This design was run with a modified .lib file in place of the original IHP SG13G2 PDK's. Gate delays, capacitances and power were changed (see the excerpt below), so these are not the results of the original IHP SG13G2. The PDK's .lef, .gds and wire RC files are unchanged.

### src/rtl/scc_mem_port.sv
// Initiator-side data-memory port: turns load/store requests into one-cycle read/write
// strobes on a word-wide big-endian memory, using read-modify-write for sub-word stores.
module scc_mem_port #(
  parameter int unsigned MEM_BYTES = 65536
) (
  input  logic        mem_Clk,
  input  logic        mem_Rst_n,
  input  logic        req_valid,
  output logic        req_ready,
  input  logic        req_write,
  input  logic [1:0]  req_size,
  input  logic        req_signed,
  input  logic [31:0] req_addr,
  input  logic [31:0] req_wdata,
  output logic        resp_valid,
  output logic        resp_err,
  output logic [31:0] resp_rdata,
  input  logic        halt_req,
  output logic        halt_f,
  output logic [31:0] data_memory_a,
  output logic        data_memory_read,
  output logic        data_memory_write,
  output logic [31:0] data_memory_out_v,
  input  logic [31:0] data_memory_in_v,
  output logic [2:0]  dbg_state
);

  // Handshake: a request transfers on a posedge where req_valid and req_ready are both high;
  // exactly one resp_valid pulse follows, and req_ready stays low until then.
  typedef enum logic [2:0] {IDLE, READ, CAPTURE, WRITE, WDONE, RESP, HALTED} state_e;

  state_e      state_q, state_d;
  logic        wr_q, wr_d;
  logic [1:0]  size_q, size_d;
  logic        sgn_q, sgn_d;
  logic [1:0]  lane_q, lane_d;
  logic [15:0] wdata_q, wdata_d;
  logic [31:0] a_q, a_d;
  logic [31:0] out_v_q, out_v_d;
  logic [31:0] resp_rdata_q, resp_rdata_d;
  logic        resp_err_q, resp_err_d;
  logic        resp_valid_q, resp_valid_d;
  logic        rd_strobe_q, rd_strobe_d;
  logic        wr_strobe_q, wr_strobe_d;
  logic        halt_f_q, halt_f_d;
  logic        req_ready_q, req_ready_d;

  logic        req_err;
  logic [4:0]  sh_b, sh_h;
  logic [31:0] shifted, load_val, merged;

  always_comb begin
    req_err = (req_size == 2'd3)
           || (req_size == 2'd1 && req_addr[0])
           || (req_size == 2'd2 && req_addr[1:0] != 2'b00)
           || (({req_addr[31:2], 2'b00} + 32'd3) >= MEM_BYTES);
  end

  // Big-endian lanes: byte k sits at bits [31-8k -: 8], halfword 0 is the upper half.
  always_comb begin
    sh_b    = {~lane_q, 3'b000};
    sh_h    = {~lane_q[1], 4'b0000};
    shifted = data_memory_in_v >> ((size_q == 2'd0) ? sh_b : sh_h);
    case (size_q)
      2'd0:    load_val = {{24{sgn_q & shifted[7]}}, shifted[7:0]};
      2'd1:    load_val = {{16{sgn_q & shifted[15]}}, shifted[15:0]};
      default: load_val = data_memory_in_v;
    endcase
    if (size_q == 2'd0)
      merged = (data_memory_in_v & ~(32'h0000_00FF << sh_b)) | ({24'b0, wdata_q[7:0]} << sh_b);
    else
      merged = (data_memory_in_v & ~(32'h0000_FFFF << sh_h)) | ({16'b0, wdata_q} << sh_h);
  end

  always_comb begin
    state_d      = state_q;
    wr_d         = wr_q;
    size_d       = size_q;
    sgn_d        = sgn_q;
    lane_d       = lane_q;
    wdata_d      = wdata_q;
    a_d          = a_q;
    out_v_d      = out_v_q;
    resp_rdata_d = 32'b0;
    resp_err_d   = 1'b0;
    case (state_q)
      IDLE: begin
        if (halt_req) begin
          state_d = HALTED;
        end else if (req_valid && req_ready_q) begin
          wr_d    = req_write;
          size_d  = req_size;
          sgn_d   = req_signed;
          lane_d  = req_addr[1:0];
          wdata_d = req_wdata[15:0];
          a_d     = {req_addr[31:2], 2'b00};
          if (req_err) begin
            state_d    = RESP;
            resp_err_d = 1'b1;
          end else if (req_write && req_size == 2'd2) begin
            state_d = WRITE;
            out_v_d = req_wdata;
          end else begin
            state_d = READ;
          end
        end
      end
      READ:    state_d = CAPTURE;
      CAPTURE: begin
        if (wr_q) begin
          out_v_d = merged;
          state_d = WRITE;
        end else begin
          resp_rdata_d = load_val;
          state_d      = RESP;
        end
      end
      WRITE:   state_d = WDONE;
      WDONE:   state_d = RESP;
      RESP:    state_d = halt_req ? HALTED : IDLE;
      HALTED:  state_d = HALTED;
      default: state_d = IDLE;
    endcase
    rd_strobe_d  = (state_d == READ);
    wr_strobe_d  = (state_d == WRITE);
    resp_valid_d = (state_d == RESP);
    halt_f_d     = (state_d == HALTED);
    req_ready_d  = (state_d == IDLE) && !halt_req;
  end

  always_ff @(posedge mem_Clk or negedge mem_Rst_n) begin
    if (!mem_Rst_n) begin
      state_q      <= IDLE;
      wr_q         <= 1'b0;
      size_q       <= 2'b0;
      sgn_q        <= 1'b0;
      lane_q       <= 2'b0;
      wdata_q      <= 16'b0;
      a_q          <= 32'b0;
      out_v_q      <= 32'b0;
      resp_rdata_q <= 32'b0;
      resp_err_q   <= 1'b0;
      resp_valid_q <= 1'b0;
      rd_strobe_q  <= 1'b0;
      wr_strobe_q  <= 1'b0;
      halt_f_q     <= 1'b0;
      req_ready_q  <= 1'b1;
    end else begin
      state_q      <= state_d;
      wr_q         <= wr_d;
      size_q       <= size_d;
      sgn_q        <= sgn_d;
      lane_q       <= lane_d;
      wdata_q      <= wdata_d;
      a_q          <= a_d;
      out_v_q      <= out_v_d;
      resp_rdata_q <= resp_rdata_d;
      resp_err_q   <= resp_err_d;
      resp_valid_q <= resp_valid_d;
      rd_strobe_q  <= rd_strobe_d;
      wr_strobe_q  <= wr_strobe_d;
      halt_f_q     <= halt_f_d;
      req_ready_q  <= req_ready_d;
    end
  end

  assign req_ready         = req_ready_q;
  assign resp_valid        = resp_valid_q;
  assign resp_err          = resp_err_q;
  assign resp_rdata        = resp_rdata_q;
  assign halt_f            = halt_f_q;
  assign data_memory_a     = a_q;
  assign data_memory_read  = rd_strobe_q;
  assign data_memory_write = wr_strobe_q;
  assign data_memory_out_v = out_v_q;
  assign dbg_state         = state_q;

endmodule

### config.mk
export PLATFORM = ihp-sg13g2
export DESIGN_NAME = scc_mem_port
export DESIGN_NICKNAME = d
export VERILOG_FILES = /design/src/rtl/scc_mem_port.sv
export SDC_FILE = /design/constraint.sdc
export NUM_CORES = 1
export LEC_CHECK = 0
export ABC_AREA = 1
export ABC_CLOCK_PERIOD_IN_PS = 1700
export BUFFER_PORTS_ARGS = -buffer_cell sg13g2_buf_2
export CAP_MARGIN = 20
export CELL_PAD_IN_SITES_DETAIL_PLACEMENT = 1
export CELL_PAD_IN_SITES_GLOBAL_PLACEMENT = 2
export CORE_UTILIZATION = 36
export DETAILED_ROUTE_END_ITERATION = 8
export LIB_FILES = /design/modified/sg13g2_stdcell_typ_1p20V_25C.lib
export PLACE_DENSITY_LB_ADDON = 0.15
export SYNTH_ARGS = -nofsm -noshare
export SYNTH_HDL_FRONTEND = slang
export SYNTH_SLANG_ARGS = --single-unit
### constraint.sdc
create_clock -name mem_Clk -period 1.7 [get_ports mem_Clk]
set_clock_uncertainty 0.15 [all_clocks]
set_input_delay 0.085 -clock mem_Clk [delete_from_list [all_inputs] [get_ports mem_Clk]]
set_output_delay 0.085 -clock mem_Clk [all_outputs]
set_load 0.03 [all_outputs]
### ihp-sg13g2_excerpts/config.mk
# Excerpt of ihp-sg13g2/config.mk
# The design's config.mk overrides what is set with ?=.
export DONT_USE_CELLS += \
sg13g2_lgcp_1 \
sg13g2_sighold \
sg13g2_slgcp_1 \
sg13g2_dfrbp_2
export CORE_MARGIN ?= 17.5
export PLACE_DENSITY ?= 0.65
export MIN_ROUTING_LAYER    ?= Metal2
export MAX_ROUTING_LAYER    ?= Metal5
### ihp-sg13g2_excerpts/tech.lef
# Excerpt of ihp-sg13g2/lef/sg13g2_tech.lef
LAYER Metal2
  TYPE ROUTING ;
  DIRECTION VERTICAL ;
  PITCH 0.48 ;
  WIDTH 0.20 ;
END Metal2
LAYER Metal3
  TYPE ROUTING ;
  DIRECTION HORIZONTAL ;
  PITCH 0.42 ;
  WIDTH 0.20 ;
END Metal3
LAYER Metal4
  TYPE ROUTING ;
  DIRECTION VERTICAL ;
  PITCH 0.48 ;
  WIDTH 0.20 ;
END Metal4
LAYER Metal5
  TYPE ROUTING ;
  DIRECTION HORIZONTAL ;
  PITCH 0.42 ;
  WIDTH 0.20 ;
END Metal5
# Excerpt of ihp-sg13g2/lef/sg13g2_stdcell.lef
SITE CoreSite
  CLASS CORE ;
  SIZE 0.48 BY 3.78 ;
END CoreSite
### ihp-sg13g2_excerpts/setRC.tcl
# Excerpt of ihp-sg13g2/setRC.tcl
# kohm/um and pF/um, for estimates until the routed wires are extracted.
set_layer_rc -layer Metal2 -resistance 2.53519E-03 -capacitance 1.69121E-04
set_layer_rc -layer Metal3 -resistance 1.54329E-03 -capacitance 1.82832E-04
set_layer_rc -layer Metal4 -resistance 6.31424E-04 -capacitance 1.66454E-04
set_layer_rc -layer Metal5 -resistance 6.84051E-04 -capacitance 8.57431E-05
set_wire_rc -signal -resistance 2.07259E-03 -capacitance 1.73072E-04
set_wire_rc -clock -resistance 2.48603E-03 -capacitance 1.44812E-04
### ihp-sg13g2_excerpts/modified/cells.lib
/* modified .lib: these are not the original PDK's values */
/* Excerpt of the modified library that the flow read. It holds, for a selection of cell families,
   the type with the most instances after synthesis (run 1). It also covers part of the worst setup
   path after synthesis (run 1). Some of that path's arcs have their delay table, with only the
   index points near the path's slews and loads. Further tables are examples, with their first few
   index points only. Everything else is left out. */
/* /design/modified/sg13g2_stdcell_typ_1p20V_25C.lib (modified) */
library (sg13g2_stdcell_typ_1p20V_25C) {
  delay_model : table_lookup;
  capacitive_load_unit (1,pf);
  leakage_power_unit : "1pW";
  time_unit : "1ns";
  voltage_unit : "1V";
  nom_voltage : 1.2;
  power_lut_template (POWER_7x7ds1) {
    variable_1 : input_transition_time;
    variable_2 : total_output_net_capacitance;
  }
  lu_table_template (TIMING_DELAY_7x7ds1) {
    variable_1 : input_net_transition;
    variable_2 : total_output_net_capacitance;
  }
  power_lut_template (passive_POWER_7x1ds1) {
    variable_1 : input_transition_time;
  }
  cell (sg13g2_a21oi_1) {
    area : 9.072;
    cell_leakage_power : 144.241;
    pin (Y) {
      direction : "output";
      function : "!((A1*A2)+B1)";
      timing () {
        related_pin : "A1";
        timing_sense : negative_unate;
        timing_type : combinational;
        cell_rise (TIMING_DELAY_7x7ds1) {
          index_1 ("0.0186, 0.0966, 0.174");
          index_2 ("0.001, 0.0234, 0.039");
          values ( \
            "0.0384664, 0.146536, 0.220364", \
            "0.0595712, 0.173153, 0.247328", \
            "0.071124, 0.195531, 0.270649" \
          );
        }
      }
    }
    pin (A1) {
      direction : "input";
      capacitance : 0.00304406;
    }
    pin (A2) {
      direction : "input";
      capacitance : 0.00307998;
    }
    pin (B1) {
      direction : "input";
      capacitance : 0.00290707;
    }
  }
  cell (sg13g2_and2_1) {
    area : 9.072;
    cell_leakage_power : 110.088;
    pin (X) {
      direction : "output";
      function : "(A*B)";
      timing () {
        related_pin : "A";
        timing_sense : positive_unate;
        timing_type : combinational;
        cell_rise (TIMING_DELAY_7x7ds1) {
          index_1 ("0.0186, 0.0966, 0.174");
          index_2 ("0.001, 0.0234, 0.039");
          values ( \
            "0.0364636, 0.0742951, 0.0983318", \
            "0.054168, 0.0925348, 0.11653", \
            "0.065786, 0.104607, 0.128726" \
          );
        }
      }
    }
    pin (A) {
      direction : "input";
      capacitance : 0.0021866;
    }
    pin (B) {
      direction : "input";
      capacitance : 0.00218106;
    }
  }
  cell (sg13g2_buf_1) {
    area : 7.2576;
    cell_leakage_power : 143.412;
    pin (X) {
      direction : "output";
      function : "A";
    }
    pin (A) {
      direction : "input";
      capacitance : 0.00203705;
    }
  }
  cell (sg13g2_buf_4) {
    area : 14.5152;
    pin (X) {
      direction : "output";
      function : "A";
      timing () {
        related_pin : "A";
        timing_sense : positive_unate;
        timing_type : combinational;
        cell_rise (TIMING_DELAY_7x7ds1) {
          index_1 ("0.0186, 0.0966");
          index_2 ("0.001, 0.0936, 0.156");
          values ( \
            "0.0375572, 0.0776302, 0.100962", \
            "0.0596579, 0.100358, 0.123568" \
          );
        }
      }
    }
    pin (A) {
      direction : "input";
      capacitance : 0.00333193;
    }
  }
  cell (sg13g2_dfrbpq_1) {
    area : 48.9888;
    cell_leakage_power : 500.306;
    pin (Q) {
      direction : "output";
      function : "IQ";
      timing () {
        related_pin : "CLK";
        timing_sense : non_unate;
        timing_type : rising_edge;
        cell_rise (TIMING_DELAY_7x7ds1) {
          index_1 ("0.0186, 0.0966");
          index_2 ("0.0234, 0.039, 0.0648");
          values ( \
            "0.132934, 0.158923, 0.202045", \
            "0.155821, 0.18188, 0.224788" \
          );
        }
      }
    }
    pin (CLK) {
      direction : "input";
      capacitance : 0.00240962;
      internal_power () {
        rise_power (passive_POWER_7x1ds1) {
          index_1 ("0.0186, 0.0966");
          values ( \
            "0.00950025, 0.00916803" \
          );
        }
      }
    }
    pin (D) {
      direction : "input";
      capacitance : 0.00123507;
    }
    pin (RESET_B) {
      direction : "input";
      capacitance : 0.00442539;
    }
    ff (IQ,IQN) {
      clear : "RESET_B'";
      clocked_on : "CLK";
      next_state : "D";
    }
  }
  cell (sg13g2_inv_1) {
    area : 5.4432;
    cell_leakage_power : 78.124;
    pin (Y) {
      direction : "output";
      function : "!(A)";
    }
    pin (A) {
      direction : "input";
      capacitance : 0.00240866;
    }
  }
  cell (sg13g2_inv_4) {
    area : 10.8864;
    pin (Y) {
      direction : "output";
      function : "!(A)";
      timing () {
        related_pin : "A";
        timing_sense : negative_unate;
        timing_type : combinational;
        cell_fall (TIMING_DELAY_7x7ds1) {
          index_1 ("0.0186, 0.0966");
          index_2 ("0.001, 0.0936");
          values ( \
            "0.0123611, 0.0548069", \
            "0.024305, 0.0894345" \
          );
        }
      }
    }
    pin (A) {
      direction : "input";
      capacitance : 0.00942572;
    }
  }
  cell (sg13g2_mux2_1) {
    area : 18.144;
    cell_leakage_power : 295.607;
    pin (X) {
      direction : "output";
      function : "(!S*A0)+(S*A1)";
      timing () {
        related_pin : "A0";
        timing_sense : positive_unate;
        timing_type : combinational;
        cell_rise (TIMING_DELAY_7x7ds1) {
          index_1 ("0.0186, 0.0966, 0.174");
          index_2 ("0.001, 0.0234");
          values ( \
            "0.0412141, 0.0780547", \
            "0.0597405, 0.0967547", \
            "0.0723476, 0.109828" \
          );
        }
      }
      internal_power () {
        related_pin : "S";
        rise_power (POWER_7x7ds1) {
          index_1 ("0.0186, 0.0966, 0.174");
          index_2 ("0.001, 0.0234, 0.039");
          values ( \
            "0.00553683, 0.005769, 0.00578577", \
            "0.00548111, 0.00570151, 0.00573713", \
            "0.00546208, 0.00563929, 0.00567686" \
          );
        }
      }
    }
    pin (A0) {
      direction : "input";
      capacitance : 0.00228005;
    }
    pin (A1) {
      direction : "input";
      capacitance : 0.00236538;
    }
    pin (S) {
      direction : "input";
      capacitance : 0.00414125;
    }
  }
  cell (sg13g2_nand2_1) {
    area : 7.2576;
    cell_leakage_power : 78.8082;
    pin (Y) {
      direction : "output";
      function : "!(A*B)";
      timing () {
        related_pin : "B";
        timing_sense : negative_unate;
        timing_type : combinational;
        cell_rise (TIMING_DELAY_7x7ds1) {
          index_1 ("0.0186, 0.0966, 0.174");
          index_2 ("0.001, 0.0234");
          values ( \
            "0.0145635, 0.0496304", \
            "0.0287301, 0.0734102", \
            "0.0362658, 0.092455" \
          );
        }
      }
      internal_power () {
        related_pin : "B";
        rise_power (POWER_7x7ds1) {
          index_1 ("0.0186, 0.0966");
          index_2 ("0.001, 0.0234, 0.039");
          values ( \
            "0.00197569, 0.00212513, 0.00210013", \
            "0.00182118, 0.00198725, 0.00199251" \
          );
        }
      }
    }
    pin (A) {
      direction : "input";
      capacitance : 0.00236646;
    }
    pin (B) {
      direction : "input";
      capacitance : 0.00244206;
    }
  }
  cell (sg13g2_nor2_1) {
    area : 7.2576;
    cell_leakage_power : 94.5328;
    pin (Y) {
      direction : "output";
      function : "!(A+B)";
      timing () {
        related_pin : "A";
        timing_sense : negative_unate;
        timing_type : combinational;
        cell_fall (TIMING_DELAY_7x7ds1) {
          index_1 ("0.0186, 0.0966");
          index_2 ("0.001, 0.0234, 0.039");
          values ( \
            "0.016597, 0.0505953, 0.0734296", \
            "0.0339482, 0.081343, 0.10588" \
          );
        }
      }
    }
    pin (A) {
      direction : "input";
      capacitance : 0.00240214;
    }
    pin (B) {
      direction : "input";
      capacitance : 0.00230606;
    }
  }
  cell (sg13g2_nor2b_1) {
    area : 9.072;
    pin (Y) {
      direction : "output";
      function : "!(A+!B_N)";
      timing () {
        related_pin : "B_N";
        timing_sense : positive_unate;
        timing_type : combinational;
        cell_rise (TIMING_DELAY_7x7ds1) {
          index_1 ("0.0186, 0.0966");
          index_2 ("0.001, 0.0234");
          values ( \
            "0.0474478, 0.134111", \
            "0.0695831, 0.15641" \
          );
        }
      }
    }
    pin (A) {
      direction : "input";
      capacitance : 0.00230955;
    }
    pin (B_N) {
      direction : "input";
      capacitance : 0.00179008;
    }
  }
  cell (sg13g2_o21ai_1) {
    area : 9.072;
    cell_leakage_power : 122.841;
    pin (Y) {
      direction : "output";
      function : "!((A1+A2)*B1)";
      timing () {
        related_pin : "A1";
        timing_sense : negative_unate;
        timing_type : combinational;
        cell_rise (TIMING_DELAY_7x7ds1) {
          index_1 ("0.0186, 0.0966");
          index_2 ("0.001, 0.0234");
          values ( \
            "0.0534732, 0.178902", \
            "0.0762786, 0.204826" \
          );
        }
      }
    }
    pin (A1) {
      direction : "input";
      capacitance : 0.00232637;
    }
    pin (A2) {
      direction : "input";
      capacitance : 0.00230501;
    }
    pin (B1) {
      direction : "input";
      capacitance : 0.00221464;
    }
  }
  cell (sg13g2_tielo) {
    area : 7.2576;
    cell_leakage_power : 42.229;
    pin (L_LO) {
      direction : "output";
      function : "0";
    }
  }
  cell (sg13g2_xor2_1) {
    area : 14.5152;
    cell_leakage_power : 269.833;
    pin (X) {
      direction : "output";
      function : "(A^B)";
      timing () {
        related_pin : "A";
        timing_sense : non_unate;
        timing_type : combinational;
        cell_rise (TIMING_DELAY_7x7ds1) {
          index_1 ("0.0186, 0.0966, 0.174");
          index_2 ("0.001, 0.0234, 0.039");
          values ( \
            "0.0311249, 0.101054, 0.148947", \
            "0.04629, 0.118597, 0.166646", \
            "0.0555705, 0.133364, 0.181816" \
          );
        }
      }
    }
    pin (A) {
      direction : "input";
      capacitance : 0.0042515;
    }
    pin (B) {
      direction : "input";
      capacitance : 0.00380035;
    }
  }
}
Results with the modified .lib:
# After elaboration in Yosys (flattened, before gate mapping)
# Cells that the tools add are included.
[totals]
ff_bits = 125
latch_bits = 0
mem_bits_rw = 0
mem_bits_ro = 0
in_bits = 104
output_inout_bits = 105
word_cells = 90
mem_count = 0
[classes]
n_addsub = 1
n_mul = 0
div_mod_pow = 0
magnitude_cmp = 1
eq_ne = 19
shift = 5
n_mux = 22
bitwise_logic = 11
n_reduce_logical = 16
[ops]
columns = ["op", "count"]
rows = [
  ["$mux 32", 8],
  ["$pmux 32 s2", 2],
  ["$and 32x32->32", 2],
  ["$not 32->32", 2],
  ["$or 32x32->32", 2],
  ["$add 32x2->32 const B", 1],
  ["$ge 32x17->1 const B", 1],
  ["$shl 16x5->32", 1],
  ["$shl 16x5->32 const A", 1],
  ["$shl 8x5->32", 1],
  ["$shl 8x5->32 const A", 1],
  ["$shr 32x5->16", 1],
  ["$pmux 3 s7", 1],
  ["$eq 3x3->1 const B", 5],
  ["$mux 3", 5],
  ["$ne 2x2->1 const B", 5],
  ["$eq 3x2->1 const B", 3],
  ["$eq 3x1->1 const B", 2],
  ["$logic_not 3->1", 2],
  ["$reduce_and 6->1", 1],
  ["$logic_and 1x1->1", 5],
  ["$mux 5", 1],
  ["$eq 2x1->1 const B", 2],
  ["$eq 2x2->1 const B", 2],
  ["other kinds (10)", 18],
]

# Depth between registers and ports, before layout
# Gate-level depths: netlist (run 1).
[depth]
ltp_word = 11
mapped_depth = 15
mapped_depth_nobuf = 12

# Least setup slack after synthesis (run 1)
# OpenSTA, ideal clock, no wires.
[synth_path]
path_kind = "reg2reg"
from = "register state_q[1], in the netlist dbg_state[1]"
to = "register out_v_q[23], in the netlist data_memory_out_v[23]"
setup_ns = 0.068
t_arrival_ns = 0.598
required_time_ns = 1.482
setup_slack_ns = 0.885
path_stages_with_launch = 14
n_path_buf = 4
period_less_slack_ns = 0.815
cell_sequence = "dfrbpq_1 buf_4 nor2_1 inv_2 nor2_1 nand2_1 buf_4 nor2b_1 inv_4 nand2_1 buf_4 buf_8 nand2_1 nand2_1"
[synth_between]
elab_chain_cells = 3
elab_cells_between_ends = 10
cone_classes = "eq/ne: 6; mux: 1; reduce/logical: 3"
[synth_lines]
columns = ["item", "line", "text"]
rows = [
  ["start, declared", "32", "state_e state_q, state_d;"],
  ["start signal, assigned", "149", "state_q <= state_d;"],
  ["$eq 3x2->1 / $logic_not 3->1 (equally long branches)", "86", "case (state_q)"],
  ["$ne 2x2->1 (no source line) / $reduce_bool 2->1 (equally long branches)", "--", ""],
  ["$reduce_and 6->1 (no source line)", "--", ""],
  ["end signal, assigned", "156", "out_v_q <= out_v_d;"],
  ["end, declared", "39", "logic [31:0] out_v_q, out_v_d;"],
]
# Several ways; a longest one is shown, not always the timed one.
# A chain may end at the register's enable or synchronous reset.

# Final worst setup path (run 1)
[layout_path]
from = "register state_q[2], in the netlist dbg_state[2]"
to = "register out_v_q[20], in the netlist data_memory_out_v[20]"
# Same word-level chain as after synthesis.

# Cells and area after synthesis (run 1), for the excerpt's cell types
[synth_cell_usage]
columns = ["cell", "count", "total_area_um2"]
rows = [
  ["nand2_1", 224, 1625.7],
  ["dfrbpq_1", 125, 6123.6],
  ["nor2_1", 85, 616.9],
  ["inv_1", 74, 402.8],
  ["mux2_1", 50, 907.2],
  ["o21ai_1", 50, 453.6],
  ["buf_1", 28, 203.2],
  ["a21oi_1", 17, 154.2],
  ["buf_4", 7, 101.6],
  ["inv_4", 2, 21.8],
  ["and2_1", 2, 18.1],
  ["nor2b_1", 2, 18.1],
  ["xor2_1", 1, 14.5],
  ["tielo", 1, 7.3],
  ["types not in the excerpt (10)", 169, 1629.3],
  ["total", 837, 12298.0],
]

# Slew, load and delay along the worst setup path after synthesis (run 1)
# OpenSTA, ideal clock, no wires.
[synth_path_start]
path_kind = "reg2reg"
launch_clk_at_ns = 0.0000
[synth_arcs]
columns = ["cell", "pins", "edge_in_out", "input_slew_ns", "fanout", "output_load_pF", "cell_delay_ns"]
rows = [
  ["dfrbpq_1", "CLK to Q", "rise to rise", 0.0000, 2, 0.0335, 0.1442],
  ["buf_4", "A to X", "rise to rise", 0.0861, 6, 0.0170, 0.0637],
  ["nor2_1", "A to Y", "rise to fall", 0.0196, 1, 0.0047, 0.0224],
  ["inv_2", "A to Y", "fall to rise", 0.0246, 4, 0.0096, 0.0243],
  ["nor2_1", "B to Y", "rise to fall", 0.0213, 2, 0.0047, 0.0207],
  ["nand2_1", "A to Y", "fall to rise", 0.0180, 1, 0.0035, 0.0163],
  ["buf_4", "A to X", "rise to rise", 0.0158, 9, 0.0186, 0.0444],
  ["nor2b_1", "B_N to Y", "rise to rise", 0.0190, 2, 0.0121, 0.0906],
  ["inv_4", "A to Y", "rise to fall", 0.0782, 9, 0.0209, 0.0343],
  ["nand2_1", "B to Y", "fall to rise", 0.0243, 1, 0.0035, 0.0196],
  ["buf_4", "A to X", "rise to rise", 0.0157, 6, 0.0307, 0.0496],
  ["buf_8", "A to X", "rise to rise", 0.0250, 10, 0.0241, 0.0360],
  ["nand2_1", "A to Y", "rise to fall", 0.0137, 1, 0.0023, 0.0188],
  ["nand2_1", "A to Y", "fall to rise", 0.0184, 1, 0.0012, 0.0128],
]
[synth_capture]
t_arrival_ns = 0.5978
required_time_ns = 1.4823
setup_slack_ns = 0.8845

Results with the modified .lib:
==> results of run 1 <==
[cell usage after synthesis]
cell type,n
buf_2,10
nand2b_1,14
dfrbpq_1,125
nor2_2,3
inv_2,16
nand3_1,75
buf_4,7
buf_1,28
mux2_1,50
xor2_1,1
nor2b_1,2
nand2_1,224
buf_8,5
tielo,1
inv_1,74
and2_1,2
nand2_2,22
nand4_1,2
inv_4,2
o21ai_1,50
a21o_1,1
nor2_1,85
a21oi_1,17
nor3_1,21
[through the flow]
stage	utilization, %	setup WS [ns]	hold slack (ns)	total power, mW	area, um2
after floorplan	-	0.885	-0.00680	6.81	12300
after global placement	42.5	0.632	0.00122	7.95	14200
after detailed placement	42.5	0.617	0.00232	7.99	14200
after CTS	52.5	0.440	0.00488	12.0	17600
after global routing	52.5	0.346	0.0111	12.6	17600
final	52.5	0.446	0.00345	11.9	17600
[state kept, by name (all words and copies together) (netlist names)]
register	flops
data_memory_out_v	32
resp_rdata	32
data_memory_a	30
wdata_q	16
dbg_state	3
lane_q	2
size_q	2
data_memory_read	1
data_memory_write	1
halt_f	1
req_ready	1
resp_err	1
resp_valid	1
sgn_q	1
wr_q	1
[cells in the final DEF, fill, tap and decap left out]
cell type	count
tielo	2
dlygate4sd3_1	111
nand2b_1	14
mux2_1	50
inv_1	77
buf_8	33
a21o_1	1
nor2_2	3
nand2_1	224
buf_1	77
nand4_1	2
nor3_1	21
nand2_2	22
dfrbpq_1	125
inv_2	16
buf_2	206
xor2_1	1
o21ai_1	50
and2_1	2
inv_4	2
nor2_1	85
a21oi_1	17
nand3_1	75
buf_16	16
nor2b_1	2
[power groups by stage]
stage	Clock, mW	Sequential (mW)	Combinational [mW]
CTS	3.76	4.57	3.65
floorplan	0	5.02	1.79
finish	3.71	4.57	3.63
global route	3.92	4.63	4.04
global placement	0	4.56	3.38
detailed placement	0	4.57	3.42
[area by class of cell]
cell class / count / area share, %
Sequential cell: 125 / 34.9
Multi-Input combinational cell: 569 / 29.1
Timing Repair Buffer: 394 / 24.2
Clock buffer: 49 / 8.57
Inverter: 92 / 3.08
Clock inverter: 3 / 0.0930
Tie cell: 2 / 0.0827
[cells by family after synthesis]
kind of cell | count (synthesis) | share of synthesized area (%)
and+or+nand+nor | 450 | 29.0
buffers and inverters | 142 | 8.57
DFF | 125 | 49.8
AOI/OAI and AO/OA | 68 | 5.05
muxes | 50 | 7.38
xor gates and xnor gates | 1 | 0.118
other | 1 | 0.0590
[timing repair]
item / CTS / global route
hold buffers: 111 / 0
setup buffers: 0 / 0
setup endpoints to repair: 0 / 0
hold endpoints to repair: 138 / 0
[worst paths after layout]
check | cells after the start | to | slack [ns] | startpoint
setup / recovery | 10 | data_memory_out_v[20]$_DFFE_PN0P_ | 0.45 | dbg_state[2]$_DFF_PN0_
hold / removal | 2 | data_memory_out_v[7]$_DFFE_PN0P_ | 0.003 | data_memory_out_v[7]$_DFFE_PN0P_
setup reg to reg | 10 | data_memory_out_v[20]$_DFFE_PN0P_ | 0.45 | dbg_state[2]$_DFF_PN0_
hold reg to reg | 2 | data_memory_out_v[7]$_DFFE_PN0P_ | 0.003 | data_memory_out_v[7]$_DFFE_PN0P_
max in group asynchronous | 6 | resp_rdata[20]$_DFF_PN0_ | 0.92 | mem_Rst_n
min in group asynchronous | 2 | data_memory_a[7]$_DFFE_PN0P_ | 0.08 | mem_Rst_n
[worst max-delay path, cell delays in order (launching register included)]
cell and delay (ns):
dfrbpq_1 0.13, inv_1 0.06, nand3_1 0.13, inv_2 0.09
buf_1 0.09, buf_1 0.10, buf_1 0.10, mux2_1 0.10
dlygate4sd3_1 0.20, nand3_1 0.02, nand2_1 0.02
[layer usage]
layer / GRT usage [%] / wire, um
Metal2: 25.5 / 20100
Metal3: 15.3 / 15400
Metal4: 0.200 / 391
Metal5: 0 / 21
==> run_results.csv, run 1 <==
group,metric,value,unit
power,p_sw,3.56,mW
layout,fin_nets,1337,
synthesis,yosys.area.top_type_share,49.8,%
drt,firstDrtPassIters,4,
place,hpwl,27200,um
sta,clock.fmax,797,MHz
cts,cts_resized,0,
sta,drv_fanout,1,
power,p_int,8.35,mW
global_routing,gr-usage-all-layers,9.97,%
layout,regArea,6120,um2
sta,setup_tns,0,ns
cts,cts_made_buffers,49,
global_routing,grt_pass1_wl,54200,um
sta,fin_crit_sh,73.8,%
synthesis,yosysSeqAreaShare,49.8,%
hold_path,worstHoldPathType,"register to register",
synthesis,ys_warn_count,1,
drt,viasPerCell,5.35,
worst_setup_path,start_kind,"register",
synthesis,synthCells,837,
global_routing,grt_max_degree,17,
cts,cts_tree,"built",
job,cap_violations,0,
global_routing,grt_pass1_vias,7361,
cts,clock_tree.buffer_depth,3,
power,leakagePower,860,nW
drt,routed-via-count,6601,
place,post-place-cells,1071,
synthesis,ys_types,24,
layout,multi_input_area,5110,um2
worst_setup_path,end_kind,"register",
cts,cts_root_buf,"buf_8",
sta,hold_viol_final,0,
sta,fin_crit,1.25,ns
layout,nFillCells,2297,
sta,rsz0062_at_grt,"false",
worst_setup_path,critical_path.max_fanout,8,
die,num_rows,48,
drt,drtIter0Drc,280,
outcome,status,"finished, violations left",
power,seqPwrFrac,38.4,%
sta,worst_pin_slew,0.302,ns
cts,clkLatencyLatePin,0.17,ns
die,fp.dieH,220,um
drt,drc,0,
layout,n_antenna_cell,0,
worst_setup_path,cp.arrival,1.21,ns
power,p_clk_share,31.2,%
drt,postRouteAntennaNets,0,
die,die_x,220,um
die,io_pins,209,
worst_setup_path,required,1.65,ns
layout,fin_cells,1234,
die,start_util,36.8,%
layout,area_delta_synth_final,42.7,%
die,fp.coreArea,33400,um2
synthesis,synth_area_per_cell,14.7,um2
power,ir_worst_vdd,22.6,mV
outcome,violations,"fanout limit",
place,place.gp.congestion,0.545,
global_routing,overflow,0,
synthesis,synth_area,12300,um2
synthesis,ys_ff_latch,125,
sta,drv_slew,0,
die,nWellTaps,0,
die,die_area,48300,um2
power,power_frac_comb,30.5,%
sta,setup_viol,0,
global_routing,antenna_found_initial,0,
power,powerDensity,679,nW/um2
synthesis,yosys-top-cells-area,"dfrbpq_1, nand2_1, mux2_1, nand3_1, nor2_1",
worst_setup_path,critPathKind,"register to register",
place,io_buffers,206,
cts,clk_pin_slew_worst_paths,0.01,ns
drt,wl_per_cell,29.1,um
power,p_sw_share,29.9,%
layout,drive_gt1_share,24.1,%
drt,drt_wl_total,35900,um
synthesis,yosysTopAreaCell,"dfrbpq_1",
cts,clock_sinks,125,
cts,htreeDepth,5,
sta,max-slew-margin-rel,88.0,%
Power figures use the tool's default switching activity.
==> run 2, diff against run 1 <==
--- a/config.mk
+++ b/config.mk
@@ -6,12 +6,12 @@
 export NUM_CORES = 1
 export LEC_CHECK = 0
 export ABC_AREA = 1
-export ABC_CLOCK_PERIOD_IN_PS = 1700
+export ABC_CLOCK_PERIOD_IN_PS = 1100
 export BUFFER_PORTS_ARGS = -buffer_cell sg13g2_buf_2
 export CAP_MARGIN = 20
 export CELL_PAD_IN_SITES_DETAIL_PLACEMENT = 1
 export CELL_PAD_IN_SITES_GLOBAL_PLACEMENT = 2
-export CORE_UTILIZATION = 36
+export CORE_UTILIZATION = 30
 export DETAILED_ROUTE_END_ITERATION = 8
 export LIB_FILES = /design/modified/sg13g2_stdcell_typ_1p20V_25C.lib
 export PLACE_DENSITY_LB_ADDON = 0.15
==> constraint.sdc (replaced) <==
create_clock -name mem_Clk -period 1.1 [get_ports mem_Clk]
set_clock_uncertainty 0.15 [all_clocks]
set_input_delay 0.055 -clock mem_Clk [delete_from_list [all_inputs] [get_ports mem_Clk]]
set_output_delay 0.055 -clock mem_Clk [all_outputs]
set_load 0.03 [all_outputs]
Results with the modified .lib:
==> run_results.csv, run 2 (synthesized netlist as in run 1, its figures left out) <==
group,metric,value,unit
outcome,status,"finished, violations left",
outcome,violations,"fanout limit",
global_routing,overflow,0,
sta,rsz0062_at_grt,"false",
global_routing,gr-usage-all-layers,8.52,%
sta,drv_slew,0,
power,leakagePower,1180,nW
sta,drv_fanout,1,
sta,max-slew-margin-rel,92.3,%
drt,postRouteAntennaNets,0,
die,start_util,30.4,%
cts,cts_tree,"built",
cts,clock_sinks,125,
die,nWellTaps,0,
drt,routed-via-count,6677,
sta,clock.fmax,980,MHz
drt,drc,0,
layout,area_delta_synth_final,44.8,%
power,powerDensity,1040,nW/um2
layout,final_common_cell,"nand2_1",
cts,cts_made_buffers,49,
worst_setup_path,path_cells,"inv_1 > nand3_1 > buf_4 > inv_4 > buf_2 > buf_1 > mux2_1 > dlygate4sd3_1 > nand3_1 > nand2_1",
global_routing,grt_pass1_vias,7438,
worst_setup_path,r2r-end,"data_memory_out_v[20]$_DFFE_PN0P_",
cts,htreeDepth,5,
sta,setup_tns,0,ns
layout,fin_util,44.0,%
place,post-place-cells,1086,
place,io_buffers,206,
worst_setup_path,reg2reg_from,"dbg_state[2]$_DFF_PN0_",
worst_setup_path,cp_slowest_cell,"dlygate4sd3_1",
worst_setup_path,start_kind,"register",
layout,fin_nets,1359,
sta,hold-worst-slack,0.00349,ns
global_routing,grt_pass1_wl,54000,um
global_routing,antenna_found_initial,0,
die,die_area,56400,um2
power,finalPower,18.6,mW
cts,clk_pin_slew_worst_paths,0.01,ns
worst_setup_path,crit_path_frequent_cell,"nand3_1",
hold_path,worstHoldPathType,"register to register",
worst_setup_path,r2r_setup_slack,0.08,ns
sta,worst_pin_slew,0.193,ns
die,fp.coreArea,40500,um2
layout,drive_gt1_share,24.7,%
worst_setup_path,end_kind,"register",
die,num_rows,53,
sta,fin_crit,1.02,ns
die,fp.dieH,237,um
place,place.gp.congestion,0.550,
worst_setup_path,required,1.05,ns
worst_setup_path,slowest_delay,0.19,ns
layout,n_antenna_cell,0,
worst_setup_path,cp-endpoint,"data_memory_out_v[20]$_DFFE_PN0P_",
sta,hold_viol_final,0,
worst_setup_path,cp.arrival,0.97,ns
sta,setup_viol,0,
cts,clkLatencyLatePin,0.17,ns
job,cap_violations,0,
power,ir_worst_vdd,36.1,mV
drt,wl_per_cell,29.2,um
worst_setup_path,worst-r2r-cell-count,10,
cts,clock_tree.buffer_depth,3,
worst_setup_path,critPathKind,"register to register",
drt,drtIter0Drc,218,
die,io_pins,209,
drt,firstDrtPassIters,4,
drt,drt_wl_total,36700,um
place,hpwl,28200,um
layout,fin_cells,1256,
cts,cts_root_buf,"buf_8",
worst_setup_path,critical_path.max_fanout,8,
drt,viasPerCell,5.32,
sta,fin_crit_sh,92.8,%
layout,mostFrequentLayoutCells,"nand2_1, buf_2, dfrbpq_1",
global_routing,grt_max_degree,17,
die,die_x,237,um
worst_setup_path,setup.worst_path.start,"dbg_state[2]$_DFF_PN0_",
-- run 2: critical path: cells and delay by family, from the launching register on --
kind / cells / cell delay (ns)
muxes: 1 / 0.09
buffers and inverters: 6 / 0.50
DFF: 1 / 0.12
and+or+nand+nor: 3 / 0.08
-- run 2: report_power, final --
group,internal [mW],switching (mW),total [mW]
Combinational,2.22,3.53,5.76
Clock,4.13,1.66,5.78
Sequential,6.66,0.396,7.06
-- run 2: routing by layer --
metal	global-route usage [%]	vias to the layer above	routed length (um)
Metal5	0	-	0
Metal4	0	0	418
Metal2	21.4	3040	20200
Metal3	13.5	58	16200
Metal1	-	3579	-
-- run 2: worst min path at each step --
| stage | from | depth (start not counted) | endpoint | slack (ns) |
|---|---|---|---|---|
| after detailed placement | data_memory_out_v[6]$_DFFE_PN0P_ | 2 | data_memory_out_v[6]$_DFFE_PN0P_ | 0.002 |
| after global routing | req_addr[5] | 3 | data_memory_a[5]$_DFFE_PN0P_ | 0.009 |
| after CTS | data_memory_out_v[6]$_DFFE_PN0P_ | 2 | data_memory_out_v[6]$_DFFE_PN0P_ | 0.005 |
| after global placement | data_memory_out_v[27]$_DFFE_PN0P_ | 2 | data_memory_out_v[27]$_DFFE_PN0P_ | 0.003 |
| after floorplan | mem_Rst_n | 0 | data_memory_a[10]$_DFFE_PN0P_ | -0.04 |
| final | data_memory_out_v[2]$_DFFE_PN0P_ | 2 | data_memory_out_v[2]$_DFFE_PN0P_ | 0.003 |
-- run 2: repair_timing --
action | CTS | global route
gates resized for setup | 0 | 2
hold endpoints to repair | 155 | 0
setup buffers | 0 | 1
hold buffers | 117 | 0
endpoints found under the setup margin | 0 | 2
-- run 2: metrics by stage --
stage	instance area, um2	worst slack [ns]
6_report	17800	0.0797
5_1_grt	17800	0.00223
4_1_cts	17800	0.0107
3_5_place_dp	14400	0.181
3_3_place_gp	14400	0.182
2_1_floorplan	12300	0.285
-- run 2: layout make-up --
type,instances,area (um2)
fill,2850,22700
multi-input combinational,569,5110
clock inverter,3,16.3
tie,2,14.5
inverter,92,546
sequential,125,6120
timing repair buffer,416,4490
clock buffer,49,1500
==> run 3, diff against run 2 <==
--- a/config.mk
+++ b/config.mk
@@ -8,13 +8,14 @@
 export ABC_AREA = 1
 export ABC_CLOCK_PERIOD_IN_PS = 1100
 export BUFFER_PORTS_ARGS = -buffer_cell sg13g2_buf_2
-export CAP_MARGIN = 20
+export CAP_MARGIN = 10
 export CELL_PAD_IN_SITES_DETAIL_PLACEMENT = 1
-export CELL_PAD_IN_SITES_GLOBAL_PLACEMENT = 2
-export CORE_UTILIZATION = 30
+export CELL_PAD_IN_SITES_GLOBAL_PLACEMENT = 1
+export CORE_UTILIZATION = 37
 export DETAILED_ROUTE_END_ITERATION = 8
 export LIB_FILES = /design/modified/sg13g2_stdcell_typ_1p20V_25C.lib
 export PLACE_DENSITY_LB_ADDON = 0.15
+export SKIP_LAST_GASP = 1
 export SYNTH_ARGS = -nofsm -noshare
 export SYNTH_HDL_FRONTEND = slang
 export SYNTH_SLANG_ARGS = --single-unit
Results with the modified .lib:
==> run_results.csv, run 3 (synthesized netlist as in run 1, its figures left out) <==
group,metric,value,unit
layout,area_delta_synth_final,47.7,%
sta,rsz0062_at_grt,"true",
drt,wl_per_cell,30.3,um
power,leakagePower,796,nW
drt,routed-via-count,6989,
worst_setup_path,end_kind,"register",
die,io_pins,209,
cts,clock_tree.buffer_depth,3,
die,fp.dieH,217,um
cts,clock_sinks,125,
cts,cts_tree,"built",
cts,cts_resized,0,
worst_setup_path,critPathKind,"register to register",
place,place.gp.congestion,0.583,
worst_setup_path,required,1.06,ns
outcome,violations,"fanout limit",
drt,drc,0,
layout,fin_cells,1277,
layout,drive_gt1_share,23.8,%
layout,final_common_cell,"nand2_1",
worst_setup_path,r2r_setup_slack,0.05,ns
hold_path,worstHoldPathType,"register to register",
place,hpwl,27100,um
cts,htreeDepth,5,
global_routing,gr-usage-all-layers,10.4,%
drt,firstDrtPassIters,4,
die,fp.coreArea,32300,um2
drt,drt_wl_total,38600,um
sta,hold_viol_final,0,
worst_setup_path,cp.arrival,1.02,ns
global_routing,overflow,0,
power,p_sw,5.66,mW
power,power_frac_comb,31.7,%
sta,setup_viol,0,
cts,clkLatencyLatePin,0.18,ns
cts,cts_root_buf,"buf_8",
sta,clock.fmax,951,MHz
sta,setup_ws,0.0486,ns
worst_setup_path,critical_path.max_fanout,6,
sta,hold-worst-slack,0.00362,ns
sta,fin_crit,1.05,ns
drt,viasPerCell,5.47,
job,cap_violations,0,
sta,max-slew-margin-rel,92.6,%
cts,cts_made_buffers,49,
place,io_buffers,206,
sta,drv_fanout,1,
die,start_util,38.1,%
drt,metal2Wirelength,21400,um
global_routing,antenna_found_initial,0,
place,dp_worst_setup_slack,0.143,ns
power,powerDensity,1030,nW/um2
power,p_sw_share,30.2,%
sta,fin_crit_sh,95.6,%
layout,fin_nets,1380,
drt,metal3WireLength,16100,um
cts,clk_pin_slew_worst_paths,0.01,ns
layout,mostFrequentLayoutCells,"nand2_1, buf_2, dlygate4sd3_1",
outcome,status,"finished, violations left",
worst_setup_path,start_kind,"register",
power,p_int,13.1,mW
die,die_x,217,um
global_routing,grt_pass1_wl,55800,um
drt,drtIter0Drc,357,
global_routing,grt_max_degree,17,
drt,postRouteAntennaNets,0,
layout,nFillCells,2160,
power,p_clk_share,30.7,%
die,die_area,47200,um2
drt,metal4_length,1170,um
power,seqPwrFrac,37.7,%
power,ir_worst_vdd,16.0,mV
die,nWellTaps,0,
sta,drv_slew,0,
global_routing,grt_pass1_vias,7554,
die,num_rows,47,
layout,n_antenna_cell,0,
sta,worst_pin_slew,0.185,ns
place,post-place-cells,1079,
[run 3: through the flow]
stage | setup TNS, ns | power [mW] | util (%) | cell area (um2)
2_1_floorplan | 0 | 10.5 | - | 12300
5_1_grt | -0.0197 | 19.8 | 56.2 | 18200
4_1_cts | 0 | 18.7 | 54.9 | 17800
3_3_place_gp | 0 | 12.3 | 44.2 | 14300
3_5_place_dp | 0 | 12.4 | 44.2 | 14300
6_report | 0 | 18.8 | 56.2 | 18200
[run 3: layout make-up]
| type | instances | area [um2] | share of cell area (%) |
|---|---|---|---|
| flip-flops and latches | 125 | 6120 | 33.7 |
| multi-input cells | 569 | 5110 | 28.1 |
| repair buffers | 437 | 4850 | 26.7 |
| clock buffers | 49 | 1500 | 8.28 |
| inverters | 92 | 541 | 2.98 |
| clock inverters | 3 | 16.3 | 0.0899 |
| tie cells | 2 | 14.5 | 0.0799 |
[run 3: path summary, 6_finish.rpt]
| kind | startpoint | end | cells after the start |
|---|---|---|---|
| setup / recovery | size_q[1]$_DFFE_PN0P_ | resp_rdata[5]$_DFF_PN0_ | 11 |
| hold / removal | data_memory_out_v[0]$_DFFE_PN0P_ | data_memory_out_v[0]$_DFFE_PN0P_ | 2 |
| setup reg to reg | size_q[1]$_DFFE_PN0P_ | resp_rdata[5]$_DFF_PN0_ | 11 |
| hold reg to reg | data_memory_out_v[0]$_DFFE_PN0P_ | data_memory_out_v[0]$_DFFE_PN0P_ | 2 |
| max in group asynchronous | mem_Rst_n | resp_rdata[10]$_DFF_PN0_ | 5 |
| min in group asynchronous | mem_Rst_n | dbg_state[0]$_DFF_PN0_ | 3 |
[run 3: critical path, cell delays in order (launching register included)]
cell and delay (ns):
dfrbpq_1 0.12, inv_1 0.03, nand2_1 0.08, nor2_2 0.06, buf_1 0.07, inv_2 0.05, o21ai_1 0.10, nand2_1 0.05
o21ai_1 0.03, dlygate4sd3_1 0.20, nand2_1 0.02, inv_1 0.02
[run 3: routing by layer]
layer / vias up / share of wire, % / GRT usage [%]
Metal5: - / 0.018 / 0
Metal1: 3618 / - / -
Metal3: 123 / 42 / 15.8
Metal2: 3246 / 55 / 26.7
Metal4: 2 / 3.0 / 0.158
[run 3: what timing repair did]
item,in CTS,in global routing
hold buffers,119,24
endpoints found under the hold margin,146,24
endpoints found under the setup margin,0,10
setup buffers,0,3
[run 3: power by group through the flow]
| stage | Clock, mW | Sequential (mW) | Combinational (mW) |
|---|---|---|---|
| after floorplan | 0 | 7.76 | 2.76 |
| after global routing | 6.04 | 7.17 | 6.57 |
| final | 5.75 | 7.07 | 5.94 |
| after global placement | 0 | 7.05 | 5.25 |
| after detailed placement | 0 | 7.06 | 5.33 |
| after CTS | 5.79 | 7.06 | 5.82 |
